**config.mk**
```make
export PLATFORM = ihp-sg13g2
export DESIGN_NAME = snes_dejitter_gen
export DESIGN_NICKNAME = d
export VERILOG_FILES = /design/src/rtl/snes_dejitter_gen.sv
export SDC_FILE = /design/constraint.sdc
export NUM_CORES = 1
export LEC_CHECK = 0
export ABC_AREA = 1
export BUFFER_PORTS_ARGS = -buffer_cell sg13g2_buf_2
export CAP_MARGIN = 40
export CELL_PAD_IN_SITES_DETAIL_PLACEMENT = 0
export CELL_PAD_IN_SITES_GLOBAL_PLACEMENT = 1
export CORE_UTILIZATION = 49
export CTS_CLUSTER_SIZE = 5
export DETAILED_ROUTE_END_ITERATION = 8
export GPL_TIMING_DRIVEN = 0
export PLACE_DENSITY = 0.95
export REMOVE_ABC_BUFFERS = 1
export SLEW_MARGIN = 30
export SYNTH_ARGS = -nofsm -noshare
export SYNTH_HDL_FRONTEND = slang
export SYNTH_SLANG_ARGS = --single-unit
```
**constraint.sdc**
```tcl
create_clock -name MCLK_i -period 1.8 [get_ports MCLK_i]
set_input_delay 0.09 -clock MCLK_i [delete_from_list [all_inputs] [get_ports MCLK_i]]
set_output_delay 0.09 -clock MCLK_i [all_outputs]
set_load 0.02 [all_outputs]
```
**src/rtl/snes_dejitter_gen.sv**
```systemverilog
// Dejitters SNES composite sync by gating GATE_CYCLES master clocks on every
// short (1360) line once line timing is locked, and divides MCLK into SC_o.
//
// state    | meaning
// ---------+----------------------------------------------------------
// UNLOCKED | counting consecutive valid lines toward LOCK_LINES
// LOCKED   | line timing trusted; short lines are compensated
module snes_dejitter_gen #(
  parameter int LONG_LEN    = 1364,
  parameter int SHORT_LEN   = 1360,
  parameter int H_MIN       = 1024,
  parameter int GATE_CYCLES = 4,
  parameter int LOCK_LINES  = 8,
  parameter int SC_DIV      = 3,
  parameter int CNT_W       = 11
) (
  input  logic             MCLK_i,
  input  logic             RST_i,
  input  logic             BYPASS_i,
  input  logic             CSYNC_i,
  output logic             CSYNC_o,
  output logic             GCLK_EN_o,
  output logic             SC_o,
  output logic             LOCKED_o,
  output logic             SHORT_LINE_o,
  output logic [CNT_W-1:0] LINE_LEN_o
);

  localparam logic [CNT_W-1:0] H_MAX     = '1;
  localparam logic [CNT_W-1:0] H_MIN_C   = CNT_W'(H_MIN);
  localparam logic [CNT_W-1:0] LONG_END  = CNT_W'(LONG_LEN - 1);
  localparam logic [CNT_W-1:0] SHORT_END = CNT_W'(SHORT_LEN - 1);
  localparam int               LC_W      = $clog2(LOCK_LINES + 1);
  localparam logic [LC_W-1:0]  LOCK_C    = LC_W'(LOCK_LINES);
  localparam int               SC_W      = (SC_DIV > 1) ? $clog2(SC_DIV) : 1;
  localparam logic [SC_W-1:0]  SC_LAST   = SC_W'(SC_DIV - 1);
  localparam logic [2:0]       GATE_C    = 3'(GATE_CYCLES);

  typedef enum logic {
    UNLOCKED = 1'b0,
    LOCKED   = 1'b1
  } lock_state_t;

  lock_state_t      state, state_nxt;
  logic [LC_W-1:0]  lock_cnt, lock_cnt_nxt;
  logic [CNT_W-1:0] h_cnt;
  logic [2:0]       g_cyc;
  logic [SC_W-1:0]  sc_ctr;
  logic             csync_prev;
  logic             csync_q;
  logic             gclk_en_q;
  logic             sc_q;
  logic             short_q;
  logic             sync_fall;
  logic             line_start;
  logic             line_valid;
  logic             h_sat;
  logic             comp_trig;
  logic             gate_hold;

  // Falling edges early in the line are equalisation/serration pulses.
  assign sync_fall  = csync_prev & ~CSYNC_i;
  assign line_start = sync_fall & (h_cnt >= H_MIN_C);
  assign line_valid = (h_cnt == LONG_END) | (h_cnt == SHORT_END);
  assign h_sat      = (h_cnt == H_MAX);
  assign comp_trig  = line_start & (h_cnt == SHORT_END) & (state == LOCKED) & ~BYPASS_i;
  assign gate_hold  = (g_cyc > 3'd1);

  assign CSYNC_o      = BYPASS_i ? CSYNC_i : csync_q;
  assign GCLK_EN_o    = gclk_en_q;
  assign SC_o         = sc_q;
  assign LOCKED_o     = (state == LOCKED);
  assign SHORT_LINE_o = short_q;

  always_ff @(posedge MCLK_i) begin
    if (RST_i) begin
      csync_prev <= 1'b1;
      h_cnt      <= '0;
      LINE_LEN_o <= '0;
    end else begin
      csync_prev <= CSYNC_i;
      if (line_start) begin
        h_cnt      <= '0;
        LINE_LEN_o <= h_cnt;
      end else if (!h_sat) begin
        h_cnt <= h_cnt + CNT_W'(1);
      end
    end
  end

  always_ff @(posedge MCLK_i) begin
    if (RST_i) begin
      state    <= UNLOCKED;
      lock_cnt <= '0;
    end else begin
      state    <= state_nxt;
      lock_cnt <= lock_cnt_nxt;
    end
  end

  always_comb begin
    state_nxt    = state;
    lock_cnt_nxt = lock_cnt;
    if (state == UNLOCKED) begin
      if (line_start) begin
        if (line_valid) begin
          lock_cnt_nxt = lock_cnt + LC_W'(1);
          if (lock_cnt_nxt == LOCK_C) begin
            state_nxt = LOCKED;
          end
        end else begin
          lock_cnt_nxt = '0;
        end
      end
    end else begin
      if ((line_start && !line_valid) || h_sat) begin
        state_nxt    = UNLOCKED;
        lock_cnt_nxt = '0;
      end
    end
  end

  // The output sync is frozen while the gate is open so its falling edge
  // slips by exactly the number of swallowed MCLK cycles.
  always_ff @(posedge MCLK_i) begin
    if (RST_i) begin
      g_cyc     <= 3'd0;
      csync_q   <= 1'b1;
      gclk_en_q <= 1'b1;
      short_q   <= 1'b0;
    end else begin
      short_q   <= comp_trig;
      gclk_en_q <= (g_cyc == 3'd0) | BYPASS_i;
      if (comp_trig) begin
        g_cyc <= GATE_C;
      end else if (g_cyc != 3'd0) begin
        g_cyc <= g_cyc - 3'd1;
      end
      if (!comp_trig && !gate_hold) begin
        csync_q <= CSYNC_i;
      end
    end
  end

  always_ff @(posedge MCLK_i) begin
    if (RST_i) begin
      sc_ctr <= '0;
      sc_q   <= 1'b0;
    end else if (sc_ctr == SC_LAST) begin
      sc_ctr <= '0;
      sc_q   <= ~sc_q;
    end else begin
      sc_ctr <= sc_ctr + SC_W'(1);
    end
  end

endmodule

```
=== Word-level counts from Yosys, hierarchy flattened ===
Cells that the tools add are included.

* Add/subtract/negate cells: 4
* Mux-type cells: 12
* Bitwise logic cells: 10
* Eq/ne operators: 6
* $lt $le $gt $ge: 2
* Reductions and logical operators: 14

{| class="wikitable"
|+ Operator list
! cell !! count
|-
| 11-bit equality test (second input constant) || 3
|-
| 4-bit two-way mux || 4
|-
| 11-bit by 1-bit adder with 11-bit output (second input constant) || 1
|-
| 11-bit >= comparator (second input constant) || 1
|-
| 1-bit two-way mux || 6
|-
| 3-bit two-way mux || 2
|-
| 2-bit OR reduction || 3
|-
| 1-bit AND || 5
|-
| 4-bit by 1-bit adder with 4-bit output (second input constant) || 1
|-
| 4-bit equality test (second input constant) || 1
|-
| 2-bit nonzero test || 2
|-
| 3-bit by 1-bit greater-than comparator with 1-bit output (second input constant) || 1
|-
| 1-bit zero test || 3
|-
| 3-bit zero test || 1
|-
| 1-bit inverter || 3
|-
| 3-bit nonzero test || 1
|-
| 3-bit by 1-bit subtractor with 3-bit output (second input constant) || 1
|-
| 2-bit by 1-bit adder with 2-bit output (second input constant) || 1
|-
| 2-bit equality test (second input constant) || 1
|-
| 1-bit logical AND || 2
|-
| 2-bit by 1-bit inequality test with 1-bit output (second input constant) || 1
|-
| 1-bit bitwise OR || 2
|-
| 2-bit AND reduction || 1
|-
| 1-bit logical OR || 1
|}

* Flip-flop bits (word level): 37
* Input port bits: 4
* Word-level logic and storage cells: 60
* Output and inout bits: 16

=== Depth between registers and ports, before layout ===
Gate-level depths: netlist (run 1).

* Depth after elaboration: 8
* Gate-level depth with buffers: 11
* Depth with buffers taken out: 11

=== Worst setup path before layout (run 1) ===
Ideal clock, no wire load.

* Path type: register -> register
* Start: reg h_cnt[0]
* End: reg lock_cnt[2]
* Stages on the path, launching flop included: 11
* Path buffers: 0
* Setup slack: 0.648 ns
* Clock period less this slack: 1.152 ns
* Required time: 1.680 ns
* Library setup time: 0.120 ns
* Arrival time: 1.032 ns
* Cell sequence: dfrbpq_1 nand2_2 nor2_2 nand3_1 nor3_2 nand2_2 nand2_2 nand2_2 nand2_1 nand2_1 nor2b_1

* Cells in the longest elaborated chain, start to end: 7
* Elaborated cells on any way between the ends: 15
* Classes of those cells: 1 x order compare; 4 x eq/ne; 3 x mux; 2 x bitwise; 5 x reduce/logical

{| class="wikitable"
|+ Ends and longest elaborated chain
! item !! RTL line !! text
|-
| start, declared || 46 || <nowiki>logic [CNT_W-1:0] h_cnt;</nowiki>
|-
| start signal, assigned || 86 || <nowiki>h_cnt <= h_cnt + CNT_W'(1);</nowiki>
|-
| parallel branches: the longest is 7 deep, another holds 11-bit >= comparator || -- ||
|-
| end signal, assigned || 97 || <nowiki>lock_cnt <= lock_cnt_nxt;</nowiki>
|-
| end, declared || 45 || <nowiki>logic [LC_W-1:0] lock_cnt, lock_cnt_nxt;</nowiki>
|}

Parallel ways; which one is timed is not known. The select of a mux whose other input is x is not followed.
A chain may end at the register's enable or synchronous reset.

=== Worst setup path in the final report (run 1) ===
* Start: reg h_cnt[10]
* End: reg lock_cnt[3]

The elaborated chain is that of the path after synthesis.

==> impl_results.md, run 1 <==
- Status: complete, no violations
- Area grow syn2layout: 18.9%
- CP Data Arrival Time: between 1.5 and 2 ns
- Core Region: around 6100 sq um
- Critical setup path kind: register to register
- Max Slew Vio Count: 0
- Drt first pass iters: 4
- Largest family of logic cells by synthesized area: simple AND/OR/NAND/NOR gates
- Fmax: between 600 and 700 MHz
- Starting density of the core: about 53%
- Die Height: about 120 um
- Vias: 1425
- Global-route wire length before repair: 8.37 mm
- Simple-Gate Fraction of Synth Area: ~20%
- I/O pin total: 20
- Post-Syn Instances: 200
- Antenna diodes: 0
- Worst skew pair latency: around 0.22 ns
- Metal2 WL: 2.88 mm
- WHS Path Cells: 3
- Cell row count: 20
- Area leader, netlist: dfrbpq_1
- Total grt overflow: 0
- Number of global-route vias before repair: between 1000 and 1500
- Clock sinks: 37
- Nets: roughly 270
- Clock-pin slew on the worst setup and hold paths: 0.04 ns
- Xor-xnor portion of the synthesized cell area: under 10%
- Post-CTS Setup Inserts: 0
- Final period utilization: approximately 80%
- Avg Cell Area, Syn: 15.9 sq um
- Metal4 WL: about 93 um
- RR Endpoint: lock_cnt[3]
- Max Buffers Root-to-Sink: 2
- Die footprint: ~13000 sq um
- Crit-path cells: nand3_1, buf_1, inv_1, buf_1, a21oi_1, nand2_2, nand2_2, nand2_1, nand2_1, nor2b_1
- Die W: roughly 120 um
- #FFs+latches synth: 37
- Max cap viols: 0
- Synth top area cells: dfrbpq_1 (57%), a21oi_1 (8.5%), nand2_1 (6.2%)
- Share of post-route cells with drive strength above 1: between 10% and 20%
- Setup Skew: ~0.0044 ns
- Fin crit period: between 1 and 1.5 ns
- Leak pwr: 153 nW
- Tap Cells: 0
- Setup TNS Final: 0 ns
- Utilization after layout: a little over three fifths
- Total power per unit cell area: approximately 400 nW/um^2
- Delay of the slowest critical-path stage: roughly 0.26 ns
- Final setup fails: 0
- WHS Endpoint: csync_prev
- FF-to-FF Start: h_cnt[10]
- Dpl hpwl: ~3.9 mm
- Worst rel slew slack: between 80 and 90%
- CP Capture Type: register
- Final hold vios: 0
- Number of routed nets with antenna violations: 0
- Max-fanout violation count: 0
- # DRC: 0
- Synth cell types: 25
- Vias per cell: around 5.3
- Tot GR Track Use: 5.61%
- Placer Congestion: between 0.4 and 0.5
- Worst Tran Pin Value: between 0.2 and 0.3 ns
- Multiplexer area fraction after synthesis: 0%
- Metal3 wire len: about 2 mm
- Cells on worst reg2reg path: 10
- RSZ-0062 raised after global routing: false
- Largest net degree at the start of global routing: 9
- Worst Hold Launch: CSYNC_i
- Mapped Area: approximately 3200 sq um
- TritonCTS clock tree: done
- DR WL/cell: 18.4 um
- VDD IR-drop max: ~4400 uV
- CP max stage cell: dfrbpq_1
- CP Launch Type: register
- Antenna violations before repair: 0
- H-tree levels: 3
- Yosys top cell area share: about 57%
- WL final: 5.00 mm
- Root buf cell: buf_4
- Port Buffers: 19
- CP Max Fanout: 8
- Flop-to-flop setup slack: about 0.35 ns
- Compound-gate portion of the synthesized area: a little over an eighth
- TritonCTS Buffers: 9
- CP required: ~1.9 ns
- Synth Warn #: 1
- Min-delay worst type: input port to register
- Starting DRT DRC Count: between 40 and 50
- Seq/Total Area, Yosys: about 57%
-- metal layers --
| metal | vias to the layer above | global-route usage, % | part of all wire, % |
|---|---|---|---|
| Metal5 | - | 0 | 0 |
| Metal4 | 0 | 0 | 1.9 |
| Metal3 | 19 | 7.91 | 40 |
| Metal2 | 623 | 15.5 | 58 |
| Metal1 | 783 | - | - |
-- Yosys cell counts (all sizes together) --
master   n
nand4    1
nand3b   1
and3     1
nand2   31
nor2b    2
nand3   12
nor2    20
tiehi    1
nand2b   1
buf      4
nor3     7
a21oi   31
or2      1
a21o     1
xnor2    6
dfrbpq  37
a22oi    1
o21ai   14
inv     28
-- timing repair --
action	CTS	global route
endpoints found under the hold margin	0	2
resized for setup	0	0
hold buffers	0	1
-- worst max-delay path: cells and delay by family, from the launching register on --
kind                   cells  cell delay [ns]
and+or+nand+nor            6             0.40
DFF                        1             0.26
buffers and inverters      3             0.51
AOI/OAI and AO/OA          1             0.16
-- report_power, final --
part | internal (mW) | total (mW) | switching, mW
clock network | 0.188 | 0.372 | 0.184
logic | 0.0130 | 0.0427 | 0.0297
registers | 1.12 | 1.12 | 0.00598
-- stage by stage --
step	hold WS (ns)	setup slack, ns	area, sq um	total power, mW	cells
after global routing	0.0710	0.195	3780	1.59	271
after CTS	0.00747	0.354	3770	1.55	270
final	0.0830	0.353	3780	1.54	271
after detailed placement	0.242	0.380	3620	1.18	258
after floorplan	0.143	0.532	3400	1.16	232
after global placement	0.243	0.171	3570	1.17	251
-- cells in the final DEF (no fill, tap or decap), types with 2 or more instances in the layout --
cell type / instances
buf_1: 7
nor3_1: 6
nand3_1: 12
nor2b_1: 2
dfrbpq_1: 37
buf_2: 19
xnor2_1: 6
nand2_2: 4
tiehi: 37
nand2_1: 27
a21oi_1: 30
inv_1: 31
buf_4: 9
o21ai_1: 14
nor2_1: 19
-- final cells by class --
class                      count  area [sq um]
sequential                    37          1810
tie                           37           269
fill                         340          2280
multi-input combinational    130          1160
clock buffer                   9           131
inverter                      28           152
timing repair buffer          27           240
clock inverter                 3          16.3
-- how the worst max path moves through the flow --
stage	from	to	cells after the start
after floorplan	h_cnt[10]	lock_cnt[2]	8
after global placement	h_cnt[10]	lock_cnt[2]	8
after detailed placement	h_cnt[10]	lock_cnt[3]	10
after CTS	h_cnt[10]	lock_cnt[3]	10
after global routing	h_cnt[10]	lock_cnt[3]	10
final	h_cnt[10]	lock_cnt[3]	10
-- kinds of logic (layout without fill, tap and decap cells) --
family	Yosys count	count (layout)
DFF	37	37
buffers and inverters	32	67
xor gates and xnor gates	6	6
and+or+nand+nor	77	77
other	1	37
AOI/OAI and AO/OA	47	47
-- flip-flops by register name, summed over array words and instances (netlist names) --
| name | count |
|---|---|
| LINE_LEN_o | 11 |
| h_cnt | 11 |
| lock_cnt | 4 |
| g_cyc | 3 |
| sc_ctr | 2 |
| GCLK_EN_o | 1 |
| LOCKED_o | 1 |
| SC_o | 1 |
| SHORT_LINE_o | 1 |
| csync_prev | 1 |
| csync_q | 1 |
Note: power is estimated with default switching activity, not from simulation.
==> run 2, diff against run 1 <==
--- a/config.mk
+++ b/config.mk
@@ -5,16 +5,16 @@
 export SDC_FILE = /design/constraint.sdc
 export NUM_CORES = 1
 export LEC_CHECK = 0
-export ABC_AREA = 1
+export ABC_AREA = 0
 export BUFFER_PORTS_ARGS = -buffer_cell sg13g2_buf_2
 export CAP_MARGIN = 40
 export CELL_PAD_IN_SITES_DETAIL_PLACEMENT = 0
 export CELL_PAD_IN_SITES_GLOBAL_PLACEMENT = 1
-export CORE_UTILIZATION = 49
+export CORE_UTILIZATION = 46
 export CTS_CLUSTER_SIZE = 5
 export DETAILED_ROUTE_END_ITERATION = 8
 export GPL_TIMING_DRIVEN = 0
-export PLACE_DENSITY = 0.95
+export PLACE_DENSITY = 0.89
 export REMOVE_ABC_BUFFERS = 1
 export SLEW_MARGIN = 30
 export SYNTH_ARGS = -nofsm -noshare
==> constraint.sdc (replaced) <==
create_clock -name MCLK_i -period 1.4 [get_ports MCLK_i]
set_input_delay 0.07 -clock MCLK_i [delete_from_list [all_inputs] [get_ports MCLK_i]]
set_output_delay 0.07 -clock MCLK_i [all_outputs]
set_load 0.02 [all_outputs]
==> impl_results.md, run 2 <==
- Final hold vios: 0
- Critical setup path kind: register to register
- Tap Cells: 0
- Max cap viols: 0
- Synth cell types: 28
- Final setup fails: 0
- Clock-pin slew on the worst setup and hold paths: approximately 0.04 ns
- Vias: about 1400
- Worst skew pair latency: approximately 0.22 ns
- Worst rel slew slack: a little under 90%
- I/O pin total: 20
- Setup Skew: ~0.0027 ns
- Final period utilization: 89.3%
- Total grt overflow: 0
- CP max stage cell: dfrbpq_1
- Clock sinks: 37
- Metal2 WL: 2.80 mm
- Buf/Inv on CP: 2
- Area leader, netlist: dfrbpq_1
- Most frequent cell after synthesis: dfrbpq_1
- Delay-heaviest family, CP: simple AND/OR/NAND/NOR gates
- Max Slew Vio Count: 0
- Min-delay worst type: input port to register
- Synth Warn #: 1
- Area grow syn2layout: 19.7%
- #FFs+latches synth: 37
- Post-cts hold buffer count: 0
- CP required: 1.48 ns
- Total power per unit cell area: 525 nW/um^2
- Antenna diodes: 0
- Setup TNS Final: 0 ns
- Drt first pass iters: 4
- Vias per cell: around 5.3
- Crit-path cells: nand3b_1, buf_2, buf_2, nor4_1, a21oi_1, nor3_1
- Core Region: approximately 6500 sq um
- WL final: just over 5 mm
- Metal3 wire len: between 2 and 2.5 mm
- TritonCTS clock tree: done
- Max Buffers Root-to-Sink: 2
- H-tree levels: 3
- Metal4 WL: 211 um
- Cell row count: 21
- Nets: 259
- Fmax: approximately 800 MHz
- VDD IR-drop max: 6800 uV
- Seq/Total Area, Yosys: 57.6%
- Most frequent cells in the layout: dfrbpq_1 (37), tiehi (37), nand2_1 (29)
- Port Buffers: 19
- Mapped Area: about 3100 sq um
- Utilization after layout: 57.8%
- Die W: between 100 and 150 um
- Number of global-route vias before repair: about 1400
- CP Capture Type: register
- Largest net degree at the start of global routing: 9
- Yosys top cell area share: between 50% and 60%
- CP Data Arrival Time: between 1 and 1.5 ns
- Top Registers: LINE_LEN_o (11), h_cnt (11), lock_cnt (4)
- Crit-path most repeated cell: buf_2
- Fin crit period: ~1.2 ns
- Max-fanout violation count: 0
- Delay of the slowest critical-path stage: between 0.2 and 0.25 ns
- TritonCTS Buffers: 9
- Fillers: roughly 380
- Most frequent cells after synthesis: dfrbpq_1 (37), nand2_1 (29), a21oi_1 (24)
- Die Height: 118 um
- Synth top area cells: dfrbpq_1 (58%), a21oi_1 (6.9%), nand2_1 (6.7%)
- Tot GR Track Use: around 5.5%
- Leak pwr: 180 nW
- RSZ-0062 raised after global routing: false
- DR WL/cell: 19.8 um
- Placer Congestion: between 0.4 and 0.5
- Die footprint: about 14000 sq um
- Antenna violations before repair: 0
- CP Launch Type: register
- Dpl hpwl: approximately 3.8 mm
- Dominant synthesized flop cell: dfrbpq_1
- Starting density of the core: between 40% and 50%
- # DRC: 0
- Global-route wire length before repair: roughly 8.3 mm
- CP Max Fanout: 8
- Worst Tran Pin Value: ~0.34 ns
- Root buf cell: buf_4
- Avg Cell Area, Syn: ~17 sq um
- Starting DRT DRC Count: between 80 and 90
- Post-Syn Instances: 184
- Share of post-route cells with drive strength above 1: between 10% and 20%
- Status: complete, no violations
- Number of routed nets with antenna violations: 0
[run 2: cell count changes after synthesis, sizes merged, moves of 3 or more]
cell / delta
nor2b: +3
and4: +3
and2: +5
nor3: +9
o21ai: -9
and3: +3
nor4: +3
nand3: -7
nor2: -6
a21oi: -7
inv: -19
xnor2: -5
mux2: +4
[run 2: layout make-up]
type | instances | area, sq um | area share [%]
sequential | 37 | 1810 | 48.1
timing repair buffer | 30 | 256 | 6.79
clock buffer | 9 | 131 | 3.47
multi-input combinational | 131 | 1230 | 32.8
clock inverter | 3 | 16.3 | 0.434
inverter | 9 | 49.0 | 1.30
tie | 37 | 269 | 7.13
[run 2: final timing paths]
check / cells after the start / endpoint / slack (ns) / startpoint
setup / recovery: 6 / LOCKED_o / 0.15 / h_cnt[10]
hold / removal: 2 / csync_prev / 0.06 / CSYNC_i
setup reg to reg: 6 / LOCKED_o / 0.15 / h_cnt[10]
hold reg to reg: 1 / sc_ctr[1] / 0.27 / sc_ctr[1]
[run 2: layer usage]
metal | up-vias | GRT usage [%] | part of all wire [%]
Metal1 | 765 | - | -
Metal2 | 565 | 15.0 | 55
Metal3 | 38 | 7.74 | 40
Metal4 | 0 | 0.274 | 4.2
Metal5 | - | 0 | 0
[run 2: power by group]
group,internal [mW],switching [mW]
Sequential,1.44,0.00969
Combinational,0.0184,0.0358
Clock,0.242,0.234
[run 2: metrics by stage]
stage	hold slack (ns)	cell area (sq um)	setup WS [ns]	power (mW)	instances
after global routing	0.0563	3770	0.0452	2.05	256
after detailed placement	0.260	3610	0.0202	1.52	243
after floorplan	0.123	3360	0.123	1.49	214
after global placement	0.260	3540	-0.362	1.51	233
final	0.0627	3770	0.150	1.98	256
after CTS	0.0553	3760	0.00668	1.99	255
[run 2: timing repair]
action                     in CTS  in global routing
setup buffers                   0                  1
resized for setup               0                  2
setup endpoints to repair       0                  3
[run 2: cells by family after synthesis]
family                 share of synthesized area [%]
AND/OR/NAND/NOR                                 27.3
other                                          0.231
AO/OA/AOI/OAI                                   8.71
XOR/XNOR                                       0.923
multiplexers                                    2.31
buffers and inverters                           2.94
flip-flops                                      57.6
==> run 3, diff against run 2 <==
--- a/config.mk
+++ b/config.mk
@@ -8,13 +8,11 @@
 export ABC_AREA = 0
 export BUFFER_PORTS_ARGS = -buffer_cell sg13g2_buf_2
 export CAP_MARGIN = 40
-export CELL_PAD_IN_SITES_DETAIL_PLACEMENT = 0
-export CELL_PAD_IN_SITES_GLOBAL_PLACEMENT = 1
-export CORE_UTILIZATION = 46
+export CORE_UTILIZATION = 50
 export CTS_CLUSTER_SIZE = 5
 export DETAILED_ROUTE_END_ITERATION = 8
 export GPL_TIMING_DRIVEN = 0
-export PLACE_DENSITY = 0.89
+export PLACE_DENSITY = 0.81
 export REMOVE_ABC_BUFFERS = 1
 export SLEW_MARGIN = 30
 export SYNTH_ARGS = -nofsm -noshare
==> impl_results.md, run 3 (synthesized netlist as in run 2, its figures left out) <==
- Tot GR Track Use: under 10%
- Power share of the clock group: 23.8%
- Fmax: roughly 770 MHz
- H-tree levels: 3
- Largest net degree at the start of global routing: 9
- Vias per cell: between 5 and 6
- Non-Filler Instances: 260
- Max Buffers Root-to-Sink: 2
- Final period utilization: between 90 and 100%
- TritonCTS Buffers: 9
- Area grow syn2layout: 21.3%
- Antenna diodes: 0
- Sequential Area: roughly 1800 sq um
- Worst Hold Launch: CSYNC_i
- Grt Metal4 use: 0%
- Placed instance count: between 200 and 250
- Gr busiest metal: Metal2
- Net Sw Power: approximately 0.27 mW
- Internal: approximately 1.7 mW
- Dpl hpwl: around 3.8 mm
- CP required: 1.49 ns
- VDD IR-drop max: roughly 5000 uV
- Total power per unit cell area: 517 nW/um^2
- Final hold vios: 0
- CP Max Fanout: 8
- Worst skew pair latency: 0.22 ns
- Flop-to-flop setup slack: between 0.1 and 0.15 ns
- I/O pin total: 20
- Most frequent cells in the layout: tiehi (37), dfrbpq_1 (36), nand2_1 (29)
- Max Slew Vio Count: 0
- CP Data Arrival Time: ~1.4 ns
- Worst rel slew slack: about 87%
- Leak pwr: between 100 and 150 nW
- Switching share of power: between 10% and 20%
- Leading cell type in the layout, fill and taps excluded: tiehi
- Max cap viols: 0
- WHS Path Cells: 2
- Cells on worst reg2reg path: 7
- Top Registers: LINE_LEN_o (11), h_cnt (11), lock_cnt (4)
- Number of global-route vias before repair: ~1400
- Number of routed nets with antenna violations: 0
- Die Height: between 100 and 150 um
- Total grt overflow: 0
- WL final: between 4 and 5 mm
- Clock-pin slew on the worst setup and hold paths: approximately 0.04 ns
- Critical Path Start: RST_i
- # DRC: 0
- Status: complete, no violations
- Buf/Inv on CP: 5
- Vias: roughly 1400
- RR Endpoint: csync_q
- RSZ-0062 raised after global routing: false
- Starting density of the core: 52.9%
- CP Launch Type: input port
- Critical setup path kind: input port to register
- Cell row count: 20
- Worst Tran Pin Value: ~0.33 ns
- Fillers: between 300 and 400
- Delay-heaviest family, CP: buffers and inverters
- WHS Endpoint: csync_prev
- TritonCTS clock tree: done
- DR WL/cell: 19.0 um
- Root buf cell: buf_4
- Antenna violations before repair: 0
- FF-to-FF Start: h_cnt[10]
- Final setup fails: 0
- CP max stage cell: dlygate4sd3_1
- Multi-input combinational cell area: 1230 sq um
- Drt first pass iters: 4
- Setup TNS Final: 0 ns
- Die footprint: between 10000 and 15000 sq um
- Flop pwr share: around three quarters
- Global-route wire length before repair: just over 8 mm
- Starting DRT DRC Count: 50
- Share of post-route cells with drive strength above 1: 14.2%
- Port Buffers: 19
- Crit-path cells: dlygate4sd3_1, buf_2, buf_1, buf_2, nand2b_1, buf_1, a21oi_1, a21oi_1, o21ai_1
- Core Region: 5950 sq um
- Max-fanout violation count: 0
- Global-route track usage on Metal3: 8.65%
- Min-delay worst type: input port to register
- Clock sinks: 37
- Nets: about 260
- Fin crit period: roughly 1.3 ns
- Comb pwr share: between 2 and 3%
- Setup Skew: roughly 0.0033 ns
- Die W: 114 um
- Delay of the slowest critical-path stage: ~0.36 ns
- CP Capture Type: register
- Utilization after layout: roughly 64%
- Tap Cells: 0
- Placer Congestion: roughly 0.47
- Metal2 Resource Use GR: about 15%
## run 3: changes by cell type in the layout (fill, tap and decap cells not counted), sizes merged
cell         change
dlygate4sd3      +1
buf              +3
## run 3: routing by layer
layer	share of wire (%)	wire length, um
Metal5	0	0
Metal3	41	2010
Metal2	58	2860
Metal4	1.3	65
## run 3: worst max-delay path by stage
stage | slack [ns] | to | depth (start not counted)
2_1_floorplan | 0.12 | csync_q | 5
3_3_place_gp | -0.27 | lock_cnt[3] | 5
3_5_place_dp | -0.11 | csync_q | 7
4_1_cts | 0.02 | csync_q | 7
5_1_grt | 0.0002 | csync_q | 7
6_report | 0.09 | lock_cnt[1] | 9
## run 3: power by group through the flow
stage	clock network, mW	registers [mW]	logic (mW)
floorplan	0	1.46	0.0314
global placement	0	1.46	0.0483
detailed placement	0	1.46	0.0532
CTS	0.484	1.45	0.0551
global route	0.532	1.45	0.0646
finish	0.469	1.45	0.0566
## run 3: timing repair
item | 4_1_cts | 5_1_grt
resized for setup | 2 | 3
setup buffers | 1 | 3
hold buffers | 1 | 0
endpoints found under the setup margin | 5 | 4
hold endpoints to repair | 1 | 0
pin swaps | 1 | 3
## run 3: per-stage QoR
step	setup WS (ns)	total power [mW]	hold slack, ns	area [sq um]
floorplan	0.123	1.49	0.123	3360
global placement	-0.274	1.51	0.251	3540
detailed placement	-0.112	1.52	0.207	3610
CTS	0.0230	1.99	0.0610	3780
global route	0.000150	2.04	0.0634	3820
finish	0.0941	1.97	0.0646	3820
## run 3: final cells by class
type,instances,area share (%)
multi-input cells,131,32.3
inverters,9,1.28
repair buffers,34,7.98
flip-flops and latches,37,47.5
clock buffers,9,3.42
tie cells,37,7.03
clock inverters,3,0.428
